**src/rtl/button_alu_seq_pkg.sv**
```systemverilog
// button_alu_seq_pkg: mode encoding shared by the pushbutton ALU sequencer
package button_alu_seq_pkg;
  localparam int MODE_W = 2;
  typedef enum logic [MODE_W-1:0] {
    MODE_AND = 2'd0,
    MODE_ADD = 2'd1,
    MODE_SUB = 2'd2,
    MODE_ACC = 2'd3
  } mode_t;
endpackage

```
**src/rtl/button_edge_sync.sv**
```systemverilog
// button_edge_sync: synchronises a raw button and emits one pulse per press, ignoring a press held across reset
module button_edge_sync #(
  parameter int SYNC_STAGES = 2
) (
  input  logic clk,
  input  logic reset,
  input  logic raw,
  output logic pulse
);
  logic [SYNC_STAGES-1:0] sync, vld;
  logic prev, armed;
  always_ff @(posedge clk) begin
    if (reset) begin
      sync  <= '0;
      vld   <= '0;
      prev  <= 1'b0;
      armed <= 1'b0;
    end else begin
      sync  <= {sync[SYNC_STAGES-2:0], raw};
      vld   <= {vld[SYNC_STAGES-2:0], 1'b1};
      prev  <= sync[SYNC_STAGES-1];
      armed <= armed | (vld[SYNC_STAGES-1] & ~sync[SYNC_STAGES-1]);
    end
  end
  assign pulse = armed & sync[SYNC_STAGES-1] & ~prev;
endmodule

```
**src/rtl/button_alu_seq.sv**
```systemverilog
// button_alu_seq: pushbutton-selected AND/ADD/SUB/ACC datapath with registered result, carry and mode
module button_alu_seq
  import button_alu_seq_pkg::*;
#(
  parameter int WIDTH       = 4,
  parameter int SYNC_STAGES = 2
) (
  input  logic              clk,
  input  logic              reset,
  input  logic              left_pushbutton,
  input  logic              right_pushbutton,
  input  logic              step,
  input  logic [WIDTH-1:0]  A,
  input  logic [WIDTH-1:0]  B,
  output logic [WIDTH-1:0]  out,
  output logic              carry,
  output logic [MODE_W-1:0] mode
);
  logic left_press, right_press, entering, res_carry;
  mode_t state, state_next;
  logic [WIDTH-1:0] acc, res_acc, res_out;
  logic [WIDTH:0] add, sub, acc_sum;
  button_edge_sync #(.SYNC_STAGES(SYNC_STAGES)) left_sync (
    .clk, .reset, .raw(left_pushbutton), .pulse(left_press)
  );
  button_edge_sync #(.SYNC_STAGES(SYNC_STAGES)) right_sync (
    .clk, .reset, .raw(right_pushbutton), .pulse(right_press)
  );
  always_ff @(posedge clk) state <= reset ? MODE_AND : state_next;
  always_comb
    state_next = left_press             ? MODE_AND :
                 !right_press           ? state    :
                 state == MODE_AND      ? MODE_ADD :
                 state == MODE_ADD      ? MODE_SUB :
                 state == MODE_SUB      ? MODE_ACC : MODE_ADD;
  always_comb entering = state_next == MODE_ACC && state != MODE_ACC;
  assign mode = state;
  always_comb begin
    add       = {1'b0, A} + {1'b0, B};
    sub       = {1'b0, A} - {1'b0, B};
    acc_sum   = {1'b0, acc} + {1'b0, A};
    res_acc   = (state == MODE_ACC && step) ? acc_sum[WIDTH-1:0] : acc;
    res_out   = state == MODE_AND ? A & B :
                state == MODE_ADD ? add[WIDTH-1:0] :
                state == MODE_SUB ? sub[WIDTH-1:0] : res_acc;
    res_carry = state == MODE_AND ? 1'b0 :
                state == MODE_ADD ? add[WIDTH] :
                state == MODE_SUB ? sub[WIDTH] :
                step              ? acc_sum[WIDTH] : carry;
  end
  always_ff @(posedge clk) begin
    if (reset) begin
      out   <= '0;
      carry <= 1'b0;
      acc   <= '0;
    end else begin
      out   <= res_out;
      carry <= res_carry & ~entering;
      acc   <= entering ? '0 : res_acc;
    end
  end
endmodule

```
**config.mk**
```make
export PLATFORM = asap7
export DESIGN_NAME = button_alu_seq
export DESIGN_NICKNAME = d
export VERILOG_FILES = /design/src/rtl/button_alu_seq_pkg.sv /design/src/rtl/button_edge_sync.sv /design/src/rtl/button_alu_seq.sv
export SDC_FILE = /design/constraint.sdc
export NUM_CORES = 1
export LEC_CHECK = 0
export BUFFER_PORTS_ARGS = -buffer_cell BUFx2_ASAP7_75t_R
export CAP_MARGIN = 10
export CORE_ASPECT_RATIO = 1.4
export CORE_MARGIN = 2
export CORE_UTILIZATION = 30
export CORNER = WC
export CTS_BUF_LIST = BUFx2_ASAP7_75t_R BUFx4_ASAP7_75t_R BUFx8_ASAP7_75t_R
export DETAILED_ROUTE_END_ITERATION = 7
export PLACE_DENSITY_LB_ADDON = 0.2
export SYNTH_ARGS = -nofsm -noshare
export SYNTH_HDL_FRONTEND = slang
export SYNTH_SLANG_ARGS = --single-unit
```
**constraint.sdc**
```tcl
# times in ps, capacitances in fF
create_clock -name clk -period 1190 [get_ports clk]
set_clock_uncertainty 10 [all_clocks]
set_input_delay 59.5 -clock clk [delete_from_list [all_inputs] [get_ports clk]]
set_output_delay 59.5 -clock clk [all_outputs]
set_load 1 [all_outputs]
```
==> impl.org, run 1 <==
** Global route
- Global-route total usage across every layer :: 0.0317
- Pin count of the biggest net entering global routing :: 19
- First-pass GRT wire length :: 580 um
- Remaining Overflow, GRT :: 0
- The via count of the first global-routing pass was ~1300.

** Clock network
- The number of hold buffers added after CTS was 2.
- Clock tree sinks :: 21
- CTS built an H-tree with a depth of 1.
- Post-CTS Repair Setup Buffers :: 0
- The clock passes through at most 2 buffers.
- Root Buffer :: BUFx2_ASAP7_75t_R
- Buffers inserted during clock tree synthesis total 3.
- TritonCTS built the clock tree.
- The clock reaches the later pin of the worst-skew pair after roughly 70 ps.
- Clock-pin slew was measured on the worst setup and hold paths at between 50 and 60 ps.
- Post_cts resized :: 0

** Timing
- The worst path meets setup with ~710 ps of slack.
- Subtracting the final worst setup slack from the clock period gives 478 ps.
- Worst Tran Pin Value :: about 210 ps
- For the final routed database, the setup TNS stands at 0 ps.
- Finish-stage setup viols :: 0
- Unrepaired setup endpoints after global routing :: false
- Max Fclk :: approximately 2100 MHz
- The max-slew violation total from the final report came to 0.
- Hold violation total from the final report :: 0
- Post-route clock period utilization :: 0.402
- Relative slew margins :: 0.333
- Final worst hold slack :: 14.3 ps

** Worst setup path
- Of all nets on the critical path, the largest fanout is 5.
- RR Endpoint :: out[2]
- The worst register-to-register path begins at acc[0].
- The worst register-to-register path has a depth of 9.
- Across all register-to-register paths, the minimum setup slack is about 710 ps.
- In this run the worst setup path begins at acc[0].
- Startpoint class of the critical path :: flip-flop
- The worst setup path is of the flip-flop to flip-flop kind.
- Data on the critical path arrives at its endpoint at about 540 ps.
- For the worst setup path, the data required time is about 1300 ps.
- STA classifies the critical path endpoint as a flip-flop.

** Routing
- Wires add up to 356 um.
- The detail route stage leaves a number of antenna-violating nets equal to 0.
- The highest metal layer carrying signal wires in the routed design is M5.
- The first detailed-routing pass took 4 iterations.
- After detailed routing, the average wire length per cell comes to about 1.5 um.
- In the routed layout, each cell is associated on average with a via count of a little over 5.
- Wire segments on M4 add up to around 20 um in the final route.
- After the first detailed-routing iteration, the DRC count stood at 31.
- Total M3 wirelength after detailed routing :: ~200 um
- M2 WL :: 122 um
- Total number of vias :: roughly 1200
- In the routed design, unresolved DRC markers number 0.

** Synth
- Share of Yosys cell area claimed by the top area cell type :: 0.326
- In this run the mean area of a mapped cell was ~0.12 um2.
- Summing every instance area after synthesis gives about 19 um2.
- Post-synth top area cell :: DFFHQNx1_ASAP7_75t_R
- Largest cells by area after synthesis :: DFFHQNx1_ASAP7_75t_R 33%, FAx1_ASAP7_75t_R 6.5%, INVx1_ASAP7_75t_R 5.8%, OA211x2_ASAP7_75t_R 5.6%, AND2x2_ASAP7_75t_R 5.1%
- Post-Synthesis Net Count :: 170
- Count of mapped cells out of synthesis :: ~150
- Sequential-to-total area share from yosys stat :: 0.326
- The synthesized design contains 21 register bits.
- For this run, the number of Yosys warnings is 1.
- Count of distinct cell types in the synthesized netlist :: 29

** Die
- In this run the count of I/O pins placed on the die edge is 20.
- Measured along the x axis, the die boundary spans around 11 um.
- Cell Rows :: 34
- The initial utilization of the core area, before any placement, comes to 0.311.
- After floorplanning, the core was sized to cover a little over 60 um2.
- Height of the die :: 13.4 um
- Die area :: around 140 um2

** Finish
- The area growth from synthesis to layout is 15.5%.
- Post-layout net count :: 186
- Of the cells placed in the final design, the portion with a size suffix greater than 1 is 0.410.
- Filler Cell Count :: 329
- After routing the design area is 21.7 um2.
- Final Core Density :: 0.359
- Commonest cells after routing, fill and taps aside :: 25 x INVx1_ASAP7_75t_R, 25 x BUFx2_ASAP7_75t_R, 21 x DFFHQNx1_ASAP7_75t_R
- Number of diodes added for antenna fixing :: 0

** Placed design
- Cell area after placement :: 21.3 um2
- In this run the tool buffered the top-level ports with 19 buffer cells.
- Summed over all nets, the half-perimeter wirelength after detailed placement is between 200 and 300 um.
- Routability congestion estimate :: between 0.5 and 0.6
- Timing analysis after detailed placement gives a worst setup slack of between 700 and 800 ps.

** Status
- The run finished with clean final reports.

** Power and ir drop
- Power per Cell Area :: roughly 1400 mW/mm2
- The worst-case IR drop observed on VDD is 0.000295 V.
- Leakage :: roughly 240 nW

** Min path
- End point of the most critical hold path :: right_sync.sync[1]
- The path class of the tightest hold or removal check is input pin to flip-flop.
- Along the worst hold path, the cell count comes to 2.
- Startpoint of the lowest-slack hold path :: reset

** Flow run
- Across the run, the number of max-cap violations was 0.
## through the flow
stage | std cells | power (W)
after CTS | 234 | 0.0000315
after detailed placement | 228 | 0.0000243
after global placement | 228 | 0.0000242
after global routing | 234 | 0.0000324
final | 234 | 0.0000311
after floorplan | 151 | 0.0000230
## area by class of cell
class	instances	area (um2)	area share
Tap cell	68	1.98	0.0913
Inverter	27	1.24	0.0570
Timing Repair Buffer	21	1.53	0.0705
Multi-Input combinational cell	93	10.6	0.486
Clock buffer	4	0.292	0.0134
Sequential cell	21	6.12	0.282
## layer usage
| metal | up-vias | global-route usage |
|---|---|---|
| M7 | - | 0 |
| M6 | 0 | 0 |
| M5 | 0 | 0.0123 |
| M4 | 13 | 0.0112 |
| M3 | 36 | 0.0731 |
| M2 | 639 | 0.0556 |
| M1 | 504 | - |
## power by group
| group | switching (W) | leakage (nW) | internal (W) | total (W) |
|---|---|---|---|---|
| Clock | 0.00000482 | 3.77 | 0.00000267 | 0.00000750 |
| Sequential | 0.000000319 | 56.4 | 0.0000168 | 0.0000172 |
| Combinational | 0.00000304 | 177 | 0.00000319 | 0.00000640 |
| Total | 0.00000818 | 237 | 0.0000227 | 0.0000311 |
## critical path: stages (launching register included)
cell	delay (ps)
DFFHQNx1_ASAP7_75t_R	114
INVx1_ASAP7_75t_R	32
NAND2x1_ASAP7_75t_R	31
FAx1_ASAP7_75t_R	39
XOR2x2_ASAP7_75t_R	65
AND2x2_ASAP7_75t_R	31
XNOR2x2_ASAP7_75t_R	52
OA211x2_ASAP7_75t_R	48
AO21x1_ASAP7_75t_R	34
AND2x2_ASAP7_75t_R	30
## registers in the layout (all words and copies together), names as in the netlist
register and flops:
acc 4, carry 1, left_sync.armed 1, left_sync.prev 1, left_sync.sync 2, left_sync.vld 1
mode 2, out 4, right_sync.armed 1, right_sync.prev 1, right_sync.sync 2, right_sync.vld 1
## worst max path at each step
stage / end / slack, ps / depth (start not counted)
after floorplan: out[2] / 731 / 9
after global placement: out[2] / 713 / 9
after detailed placement: out[2] / 710 / 9
after CTS: out[2] / 709 / 9
after global routing: out[2] / 695 / 9
final: out[2] / 712 / 9
## kinds of logic (layout without fill, tap and decap cells)
kind of cell / Yosys count / after routing / share of synthesized area
adder cells (fa/ha/maj): 10 / 10 / 0.0930
AND/OR/NAND/NOR: 47 / 47 / 0.221
AO/OA/AOI/OAI: 28 / 28 / 0.179
XOR/XNOR: 8 / 8 / 0.0682
buffers and inverters: 37 / 52 / 0.113
flip-flops: 21 / 21 / 0.326
## synth_stat cells
| cell type | number |
|---|---|
| INVx4_ASAP7_75t_R | 1 |
| AO21x1_ASAP7_75t_R | 7 |
| NAND2x1_ASAP7_75t_R | 9 |
| OAI21x1_ASAP7_75t_R | 1 |
| OR2x2_ASAP7_75t_R | 1 |
| AO222x2_ASAP7_75t_R | 1 |
| XNOR2x2_ASAP7_75t_R | 5 |
| OA222x2_ASAP7_75t_R | 1 |
| AND3x1_ASAP7_75t_R | 8 |
| XOR2x2_ASAP7_75t_R | 3 |
| MAJx2_ASAP7_75t_R | 4 |
| INVx2_ASAP7_75t_R | 1 |
| AND4x1_ASAP7_75t_R | 2 |
| NOR2x1_ASAP7_75t_R | 9 |
| AO211x2_ASAP7_75t_R | 1 |
| OA211x2_ASAP7_75t_R | 9 |
| OR3x1_ASAP7_75t_R | 6 |
| OAI22x1_ASAP7_75t_R | 1 |
| AOI21x1_ASAP7_75t_R | 2 |
| INVx1_ASAP7_75t_R | 25 |
| BUFx3_ASAP7_75t_R | 1 |
| BUFx2_ASAP7_75t_R | 7 |
| FAx1_ASAP7_75t_R | 6 |
| BUFx6f_ASAP7_75t_R | 2 |
| AND2x2_ASAP7_75t_R | 11 |
| OA21x2_ASAP7_75t_R | 4 |
| DFFHQNx1_ASAP7_75t_R | 21 |
| OA31x2_ASAP7_75t_R | 1 |
| OR4x1_ASAP7_75t_R | 1 |
Power figures use the tool's default switching activity.
==> run 2, diff against run 1 <==
clock period = 400 ps   (was 1190 ps; I/O delays follow)
==> impl.org, run 2 (synthesized netlist as in run 1, its figures left out) <==
** Status
- Outcome :: finished with violations
- Violated checks :: negative setup slack

** Power and ir drop
- Internal Pwr Total :: 0.0000686 W (+200%)
- Flop pwr share :: 0.544 (-0.009)
- Power per Cell Area :: 3970 mW/mm2 (+180%)
- Fraction of power spent switching nets :: 0.264 (+0.000832)
- The largest voltage drop on the vdd net came to 0.000884 V (+200%).
- The power dissipated by switching net loads is 0.0000247 W (+200%).
- The leakage power total came to 280 nW (+18%).
- The proportion of power drawn by combinational gates was 0.219 (+0.013).
- Clock power frac :: 0.237 (-0.004)

** Worst setup path
- Critical Path Sink Type :: flip-flop
- Critical path launch point :: acc[0]
- Critical-path top delay cell :: DFFHQNx1_ASAP7_75t_R
- The worst register-to-register path begins at acc[0].
- The logic depth of the worst setup path including buffers was 9 (unchanged).
- The setup slack on the worst flop-to-flop path is -34 ps (-746 ps).
- Top cell family by delay on the critical path :: XOR/XNOR gates
- The delay of the slowest critical-path stage came to 90 ps (-24 ps).
- STA classifies the critical path startpoint as a flip-flop.
- RR Endpoint :: out[2]
- The required time reported for the critical path endpoint is 465 ps (-792 ps).
- Among the stages of the critical path, the cell type that occurs most often is AND2x2_ASAP7_75t_R.
- Ordered cell list for the critical path :: INVx1, NAND2x1, FAx1, XOR2x2, AND2x2, XNOR2x2, OA211x2, AO21x1, AND2x2
- Critical path start-end classification :: flip-flop to flip-flop
- Critical path peak fanout :: 2 (-3)
- The buffer and inverter count on the worst path was 1 (unchanged).
- The data arrival time at the worst-slack endpoint was 499 ps (-46 ps).
- R2R depth :: 9 (unchanged)
- Following the worst setup path forward leads to its endpoint at out[2].

** Timing
- The peak clock frequency supported by timing came to 2310 MHz (+10%).
- The relative slew slack came to 0.692 (+0.359).
- The max-slew violation total from the final report is 0 (unchanged).
- The final setup violation count came to 4 (+4).
- Final worst setup slack :: -33.7 ps (-746 ps)
- Final worst hold slack :: 13.4 ps (-0.859 ps)
- The share of the cycle needed by the critical path after routing came to 1.08 (+0.683).
- The post-route minimum period is 434 ps (-44.1 ps).
- Setup repair after global routing could not meet its margin everywhere.
- The final hold violation count is 0 (unchanged).
- The transition at the pin with the smallest max-transition slack was 98.6 ps (-115 ps).
- Final total negative setup slack :: -101 ps (-101 ps)

** Routing
- The remaining design rule violation count was 0 (unchanged).
- Total number of vias :: 1325 (+11%)
- The vias per cell came to 5.16 (+1.2%).
- The length of routed M4 wiring was 18 um (-10%).
- The M2 layer wirelength in the final routing came to 131 um (+7.4%).
- The average wire per standard cell is 1.47 um (-3.6%).
- The M3 routed wirelength is 210 um (+7.7%).
- The final routed wirelength across all metal layers was 377 um (+5.9%).
- The remaining antenna violation count after routing was 0 (unchanged).
- Number of DRC markers after the initial detailed-route iteration :: 26 (-16%)
- The number of detailed-routing iterations run before antenna repair is 2 (-2).

** Placed design
- The sum of net half-perimeters after detailed placement was 316 um (+5.7%).
- The number of input and output port buffers inserted was 19 (unchanged).
- Cell area after placement :: 22.7 um2 (+6.6%)
- The setup slack at placement came to -32.6 ps (-742 ps).
- Routability congestion estimate :: 0.512 (-1.1%)

** Clock network
- TritonCTS built the clock tree.
- Register clock-pin slew on the reported worst setup and hold paths :: 54 ps (about the same)
- In this run the clock root is driven by a BUFx2_ASAP7_75t_R.
- The depth of the CTS H-tree was 1 (unchanged).
- The clock insertion delay at the later pin of the skew report was 69 ps (about the same).
- Clock tree sinks :: 21 (unchanged)
- Maximum root-to-sink buffer count :: 2 (unchanged)
- Total CTS buffers :: 3 (unchanged)

** Flow run
- The max-cap violation count was 0 (unchanged).

** Global route
- The total global-route track usage was 0.0327 (+0.000926).
- First-pass GRT wire length :: 602 um (+3.8%)
- Remaining Overflow, GRT :: 0 (unchanged)
- Vias in the first global route :: 1332 (+4.6%)
- The pin count of the biggest net entering global routing was 12 (-7).

** Die
- The die extent in x came to 10.7 um (unchanged).
- Die area :: 143 um2 (unchanged)
- Height of the die :: 13.4 um (unchanged)
- Core outline area :: 60.5 um2 (unchanged)
- The count of pins on the block boundary came to 20 (unchanged).
- Starting Density :: 0.311 (unchanged)
- The site row count came to 34 (unchanged).

** Finish
- The count of antenna diodes in the layout is 0 (unchanged).
- Area growth from synthesis to layout :: 25.5%
- The largest registers in the layout are acc (4), out (4).
- Post-layout net count :: 209 (+12%)
- The final instance area was 23.6 um2 (+8.7%).
- The fraction of layout cells with a size suffix above 1 was 0.487 (+0.0771).
- The number of fill cells in the layout was 330 (+0.30%).
- Commonest cells after routing, fill and taps aside :: 43 x BUFx2_ASAP7_75t_R, 24 x INVx1_ASAP7_75t_R, 21 x DFFHQNx1_ASAP7_75t_R
- Leaving out fill and tap cells, the most frequent cell in the layout is BUFx2_ASAP7_75t_R.

** Min path
- Min-delay worst type :: input pin to flip-flop
-- run 2: changes by cell type in the layout (fill, tap and decap cells not counted), sizes merged --
cell	change
BUF	+23
-- run 2: area by class of cell --
| cell class | instances | area (um2) | share of cell area |
|---|---|---|---|
| Timing Repair Buffer | 44 | 3.40 | 0.144 |
| Multi-Input combinational cell | 93 | 10.6 | 0.447 |
| Sequential cell | 21 | 6.12 | 0.259 |
| Inverter | 27 | 1.25 | 0.0531 |
| Clock buffer | 4 | 0.292 | 0.0124 |
| Tap cell | 68 | 1.98 | 0.0840 |
-- run 2: worst min-delay path by stage --
stage | startpoint | to | slack, ps | cells past startpoint
6_report | left_pushbutton | left_sync.sync[0] | 13 | 4
5_1_grt | left_pushbutton | left_sync.sync[0] | 10 | 4
4_1_cts | left_pushbutton | left_sync.sync[0] | 12 | 4
3_5_place_dp | left_pushbutton | left_sync.sync[0] | 46 | 2
3_3_place_gp | left_pushbutton | left_sync.sync[0] | 46 | 2
2_1_floorplan | left_pushbutton | left_sync.sync[0] | 20 | 1
-- run 2: power groups by stage --
stage	Sequential [W]	Clock (W)	Combinational, W
2_1_floorplan	0.0000528	0	0.0000152
3_3_place_gp	0.0000530	0	0.0000196
3_5_place_dp	0.0000530	0	0.0000199
4_1_cts	0.0000509	0.0000231	0.0000208
5_1_grt	0.0000511	0.0000244	0.0000217
6_report	0.0000509	0.0000222	0.0000205
-- run 2: per-layer routing --
layer  part of all wire  GRT usage  up-vias
M5                0.040     0.0123        0
M6                    0          0        0
M3                 0.56     0.0754       29
M7                    0          0        -
M4                0.048     0.0118       17
M2                 0.35     0.0571      730
M1                    -          -      549
-- run 2: worst register-to-register path: stages, from the launching register on --
cell and delay, ps:
DFFHQNx1_ASAP7_75t_R 90, INVx1_ASAP7_75t_R 23, NAND2x1_ASAP7_75t_R 25, FAx1_ASAP7_75t_R 39
XOR2x2_ASAP7_75t_R 62, AND2x2_ASAP7_75t_R 31, XNOR2x2_ASAP7_75t_R 51, OA211x2_ASAP7_75t_R 47
AO21x1_ASAP7_75t_R 34, AND2x2_ASAP7_75t_R 28
-- run 2: timing repair --
item | in CTS | in global routing
resized for setup | 0 | 2
endpoints found under the setup margin | 5 | 5
endpoints found under the hold margin | 11 | 0
setup buffers | 1 | 1
pin swaps | 5 | 5
hold buffers | 6 | 0
-- run 2: per-stage QoR --
stage	cells	power, W	util
final	257	0.0000936	0.390
after global routing	257	0.0000972	0.390
after CTS	256	0.0000948	0.389
after detailed placement	245	0.0000729	0.375
after global placement	245	0.0000726	0.375
after floorplan	151	0.0000680	-
==> run 3, diff against run 2 <==
SYNTH_HIERARCHICAL = 1   (was not set)
SYNTH_MINIMUM_KEEP_SIZE = 0   (was not set)
==> impl.org, run 3 <==
** Min path
- The instance count along the most critical hold path is 3 (-1).
- Min-delay worst type :: input pin to flip-flop

** Global route
- The M4 demand-to-capacity share in global routing is 0.0108 (-0.00102).
- GR M3 Demand/Resource :: 0.0786 (+0.00324)
- Remaining Overflow, GRT :: 0 (unchanged)
- The fraction of M2 tracks used by global routing is 0.0708 (+0.0137).
- The pin count of the biggest net entering global routing came to 14 (+2).
- The via count of the first global-routing pass is 1550 (+16%).
- The wire length of the first global-routing pass was 718 um (+19%).
- The total global-route track usage was 0.0355 (+0.00281).
- M3 is the most crowded layer.

** Timing
- Post-route clock period utilization :: 1.09 (+0.00862)
- The peak clock frequency supported by timing was 2290 MHz (-0.79%).
- Final worst setup slack :: -37.2 ps (-3.45 ps)
- Shortest clock period the worst path allows after layout :: 437 ps (+3.45 ps)
- Unrepaired setup endpoints after global routing :: true
- The relative slew slack came to 0.570 (-0.122).
- Final total negative setup slack :: -61.6 ps (+39.7 ps)
- Count of pins over their slew limit :: 0 (unchanged)
- Worst Tran Pin Value :: 138 ps (+38.9 ps)
- Hold violation total from the final report :: 0 (unchanged)
- Finish-stage setup viols :: 2 (-2)

** Worst setup path
- STA classifies the critical path startpoint as a flip-flop.
- R2R depth :: 9 (unchanged)
- The slowest stage of the critical path is the DFFHQNx1_ASAP7_75t_R cell.
- Critical Path Sink Type :: flip-flop
- Critical path start-end classification :: flip-flop to flip-flop
- The delay of the slowest critical-path stage came to 92 ps (+2 ps).
- The buffer and inverter count on the worst path came to 1 (unchanged).
- By instance count, the cell type seen most on the critical path is AND3x1_ASAP7_75t_R.
- The critical path goes through INVx1, NAND2x1, FAx1, XOR2x2, AND3x1, XNOR2x2, AO21x1, OA21x2, AND3x1.
- Critical path peak fanout :: 2 (unchanged)
- Data required time of the critical path :: 445 ps (-21 ps)
- Top cell family by delay on the critical path :: simple AND/OR/NAND/NOR gates
- Worst endpoint data arrival time :: 482 ps (-17 ps)
- Number of gates on the worst path with buffers counted :: 9 (unchanged)

** Synth
- FFs w/ async S/R, synth :: 0 (unchanged)
- Yosys attributes the largest share of cell area to DFFHQNx1_ASAP7_75t_R 31%, AND3x1_ASAP7_75t_R 5.6%, AND2x2_ASAP7_75t_R 4.4%, FAx1_ASAP7_75t_R 3.7%, OA211x2_ASAP7_75t_R 3.7%.
- Number of register bits inferred by synthesis :: 23 (+9.5%)
- Post-Synthesis Net Count :: 189 (+11%)
- Sorting the synthesized cells by how often they occur yields 23 x DFFHQNx1_ASAP7_75t_R, 17 x INVx1_ASAP7_75t_R, 14 x AND3x1_ASAP7_75t_R.
- Count of mapped cells out of synthesis :: 172 (+14%)
- Post-synth top area cell :: DFFHQNx1_ASAP7_75t_R
- The portion of the post-synthesis area used by sequential elements was 0.305 (-0.0203).
- Mean post-synth cell area :: 0.128 um2 (+2.6%)
- The synthesized area was 22.0 um2 (+17%).
- For this run, the leading register cell type out of synthesis is DFFHQNx1_ASAP7_75t_R.
- Count of distinct cell types in the synthesized netlist :: 38 (+31%)
- Share of Yosys cell area claimed by the top area cell type :: 0.305 (-0.0203)
- In the post-synthesis netlist, the cell with the most instances is DFFHQNx1_ASAP7_75t_R.
- Yosys synthesis warning count :: 34 (+33)

** Clock network
- The depth of the CTS H-tree came to 1 (unchanged).
- Total CTS buffers :: 3 (unchanged)
- The total clock sinks was 23 (+9.5%).
- TritonCTS built the clock tree.
- Clock latency at the later pin of the worst-skew pair :: 74 ps (+5 ps)
- Root Buffer :: BUFx2_ASAP7_75t_R
- The buffer depth of the longest clock path was 2 (unchanged).
- The clock transition at the register clock pins on the worst setup and hold paths after CTS is 65 ps (+11 ps).

** Power and ir drop
- The power density relative to cell area was 3890 mW/mm2 (-1.9%).
- Leakage :: 333 nW (+19%)
- The largest voltage drop on the vdd net came to 0.00105 V (+19%).

** Finish
- The count of antenna diodes in the layout came to 0 (unchanged).
- Post-layout net count :: 237 (+13%)
- The top cell types in the final layout, fill and taps aside, are 54 x BUFx2_ASAP7_75t_R, 23 x DFFHQNx1_ASAP7_75t_R, 17 x INVx1_ASAP7_75t_R.
- The area growth from synthesis to layout is 23.3%.
- Largest regs :: acc (4), out (4)
- The fraction of layout cells with a size suffix above 1 is 0.530 (+0.0429).
- The final cell count without fillers came to 291 (+13%).
- The library cell used most frequently in the layout, excluding fill and tap cells, is BUFx2_ASAP7_75t_R.

** Routing
- Routed wire length per instance :: 1.51 um (+2.8%)
- M2 WL :: 174 um (+33%)
- Total number of vias :: 1559 (+18%)
- Detailed-routed wire length on M4 :: 21 um (+17%)
- The remaining antenna violation count after routing was 0 (unchanged).
- Number of DRC markers after the initial detailed-route iteration :: 15 (-42%)
- Detailed-route DRC error count :: 0 (unchanged)
- Final Routed Wirelength :: 439 um (+16%)
- Vias per Instance :: 5.36 (+3.9%)
- The number of detailed-routing iterations run before antenna repair is 3 (+1).
- Total M3 wirelength after detailed routing :: 232 um (+10%)

** Die
- The die height came to 14.1 um (+5.7%).
- The die footprint was 159 um2 (+11%).
- The effective utilization at floorplan is 0.317 (+0.00614).
- Cell Rows :: 36 (+5.9%)
- Number of top-level design ports :: 20 (unchanged)
- The die extent in x was 11.2 um (+5.1%).
- Core outline area :: 69.3 um2 (+15%)

** Placed design
- Count of placed standard cells including taps :: 274 (+12%)
- The number of input and output port buffers inserted was 19 (unchanged).
- The sum of net half-perimeters after detailed placement is 368 um (+16%).
- Routability congestion estimate :: 0.549 (+7.2%)

** Status
- Outcome :: finished with violations
- Violated checks :: negative setup slack

** Flow run
- Number of maximum-capacitance constraint violations :: 0 (unchanged)
[run 3: changes by cell type after synthesis, sizes merged, moves of 4 or more]
cell,before,now
AND3,8,15
OR4,1,6
NAND2,9,5
OA21,4,8
[run 3: path summary, 6_finish.rpt]
path / start / slack (ps) / to
max: acc[0] / -37 / out[2]
min: reset / 6 / right_sync/vld[0]
max reg2reg: acc[0] / -37 / out[2]
min reg2reg: left_sync/sync[0] / 59 / left_sync/sync[1]
[run 3: cell families (layout without fill, tap and decap cells)]
| family | after synthesis | count (layout) | synth area share |
|---|---|---|---|
| simple gates | 60 | 60 | 0.264 |
| buf+inv | 41 | 88 | 0.141 |
| compound gates | 34 | 34 | 0.181 |
| flops | 23 | 23 | 0.305 |
| xor+xnor | 8 | 8 | 0.0591 |
| fa+ha+maj | 6 | 6 | 0.0491 |
[run 3: final cells by class]
cell class	count	area, um2
inverter	29	1.66
clock buffer	3	0.219
timing repair buffer	55	4.13
tap	72	2.10
clock inverter	1	0.0583
sequential	23	6.71
fill	372	42.2
multi-input combinational	108	12.2
[run 3: timing repair]
item	CTS	global route
setup endpoints to repair	2	3
pin swaps	0	1
setup buffers	2	4
hold buffers	5	2
gates resized for setup	0	2
endpoints found under the hold margin	12	2
[run 3: report_power, final]
part	internal, W	switching (W)
Sequential	0.0000549	0.000000817
Combinational	0.0000134	0.0000119
Clock	0.00000665	0.0000174
[run 3: stage by stage]
step | worst slack, ps | cell area [um2] | power [W] | utilization | hold WS (ps)
CTS | -35.9 | 26.6 | 0.000106 | 0.384 | 2.00
finish | -37.2 | 27.1 | 0.000105 | 0.391 | 6.29
floorplan | -29.9 | 22.0 | 0.0000765 | - | -1.90
detailed placement | -35.0 | 25.8 | 0.0000828 | 0.373 | 44.9
global route | -47.7 | 27.1 | 0.000109 | 0.391 | 4.20
global placement | -27.2 | 25.8 | 0.0000825 | 0.373 | 44.8
[run 3: worst min-delay path, delay by kind of cell]
family,cells,cell delay [ps]
buf+inv,3,100
[run 3: metal layers]
layer,vias up,part of all wire
M1,655,-
M2,847,0.40
M3,49,0.53
M4,8,0.048
M5,0,0.025
M6,0,0
M7,-,0
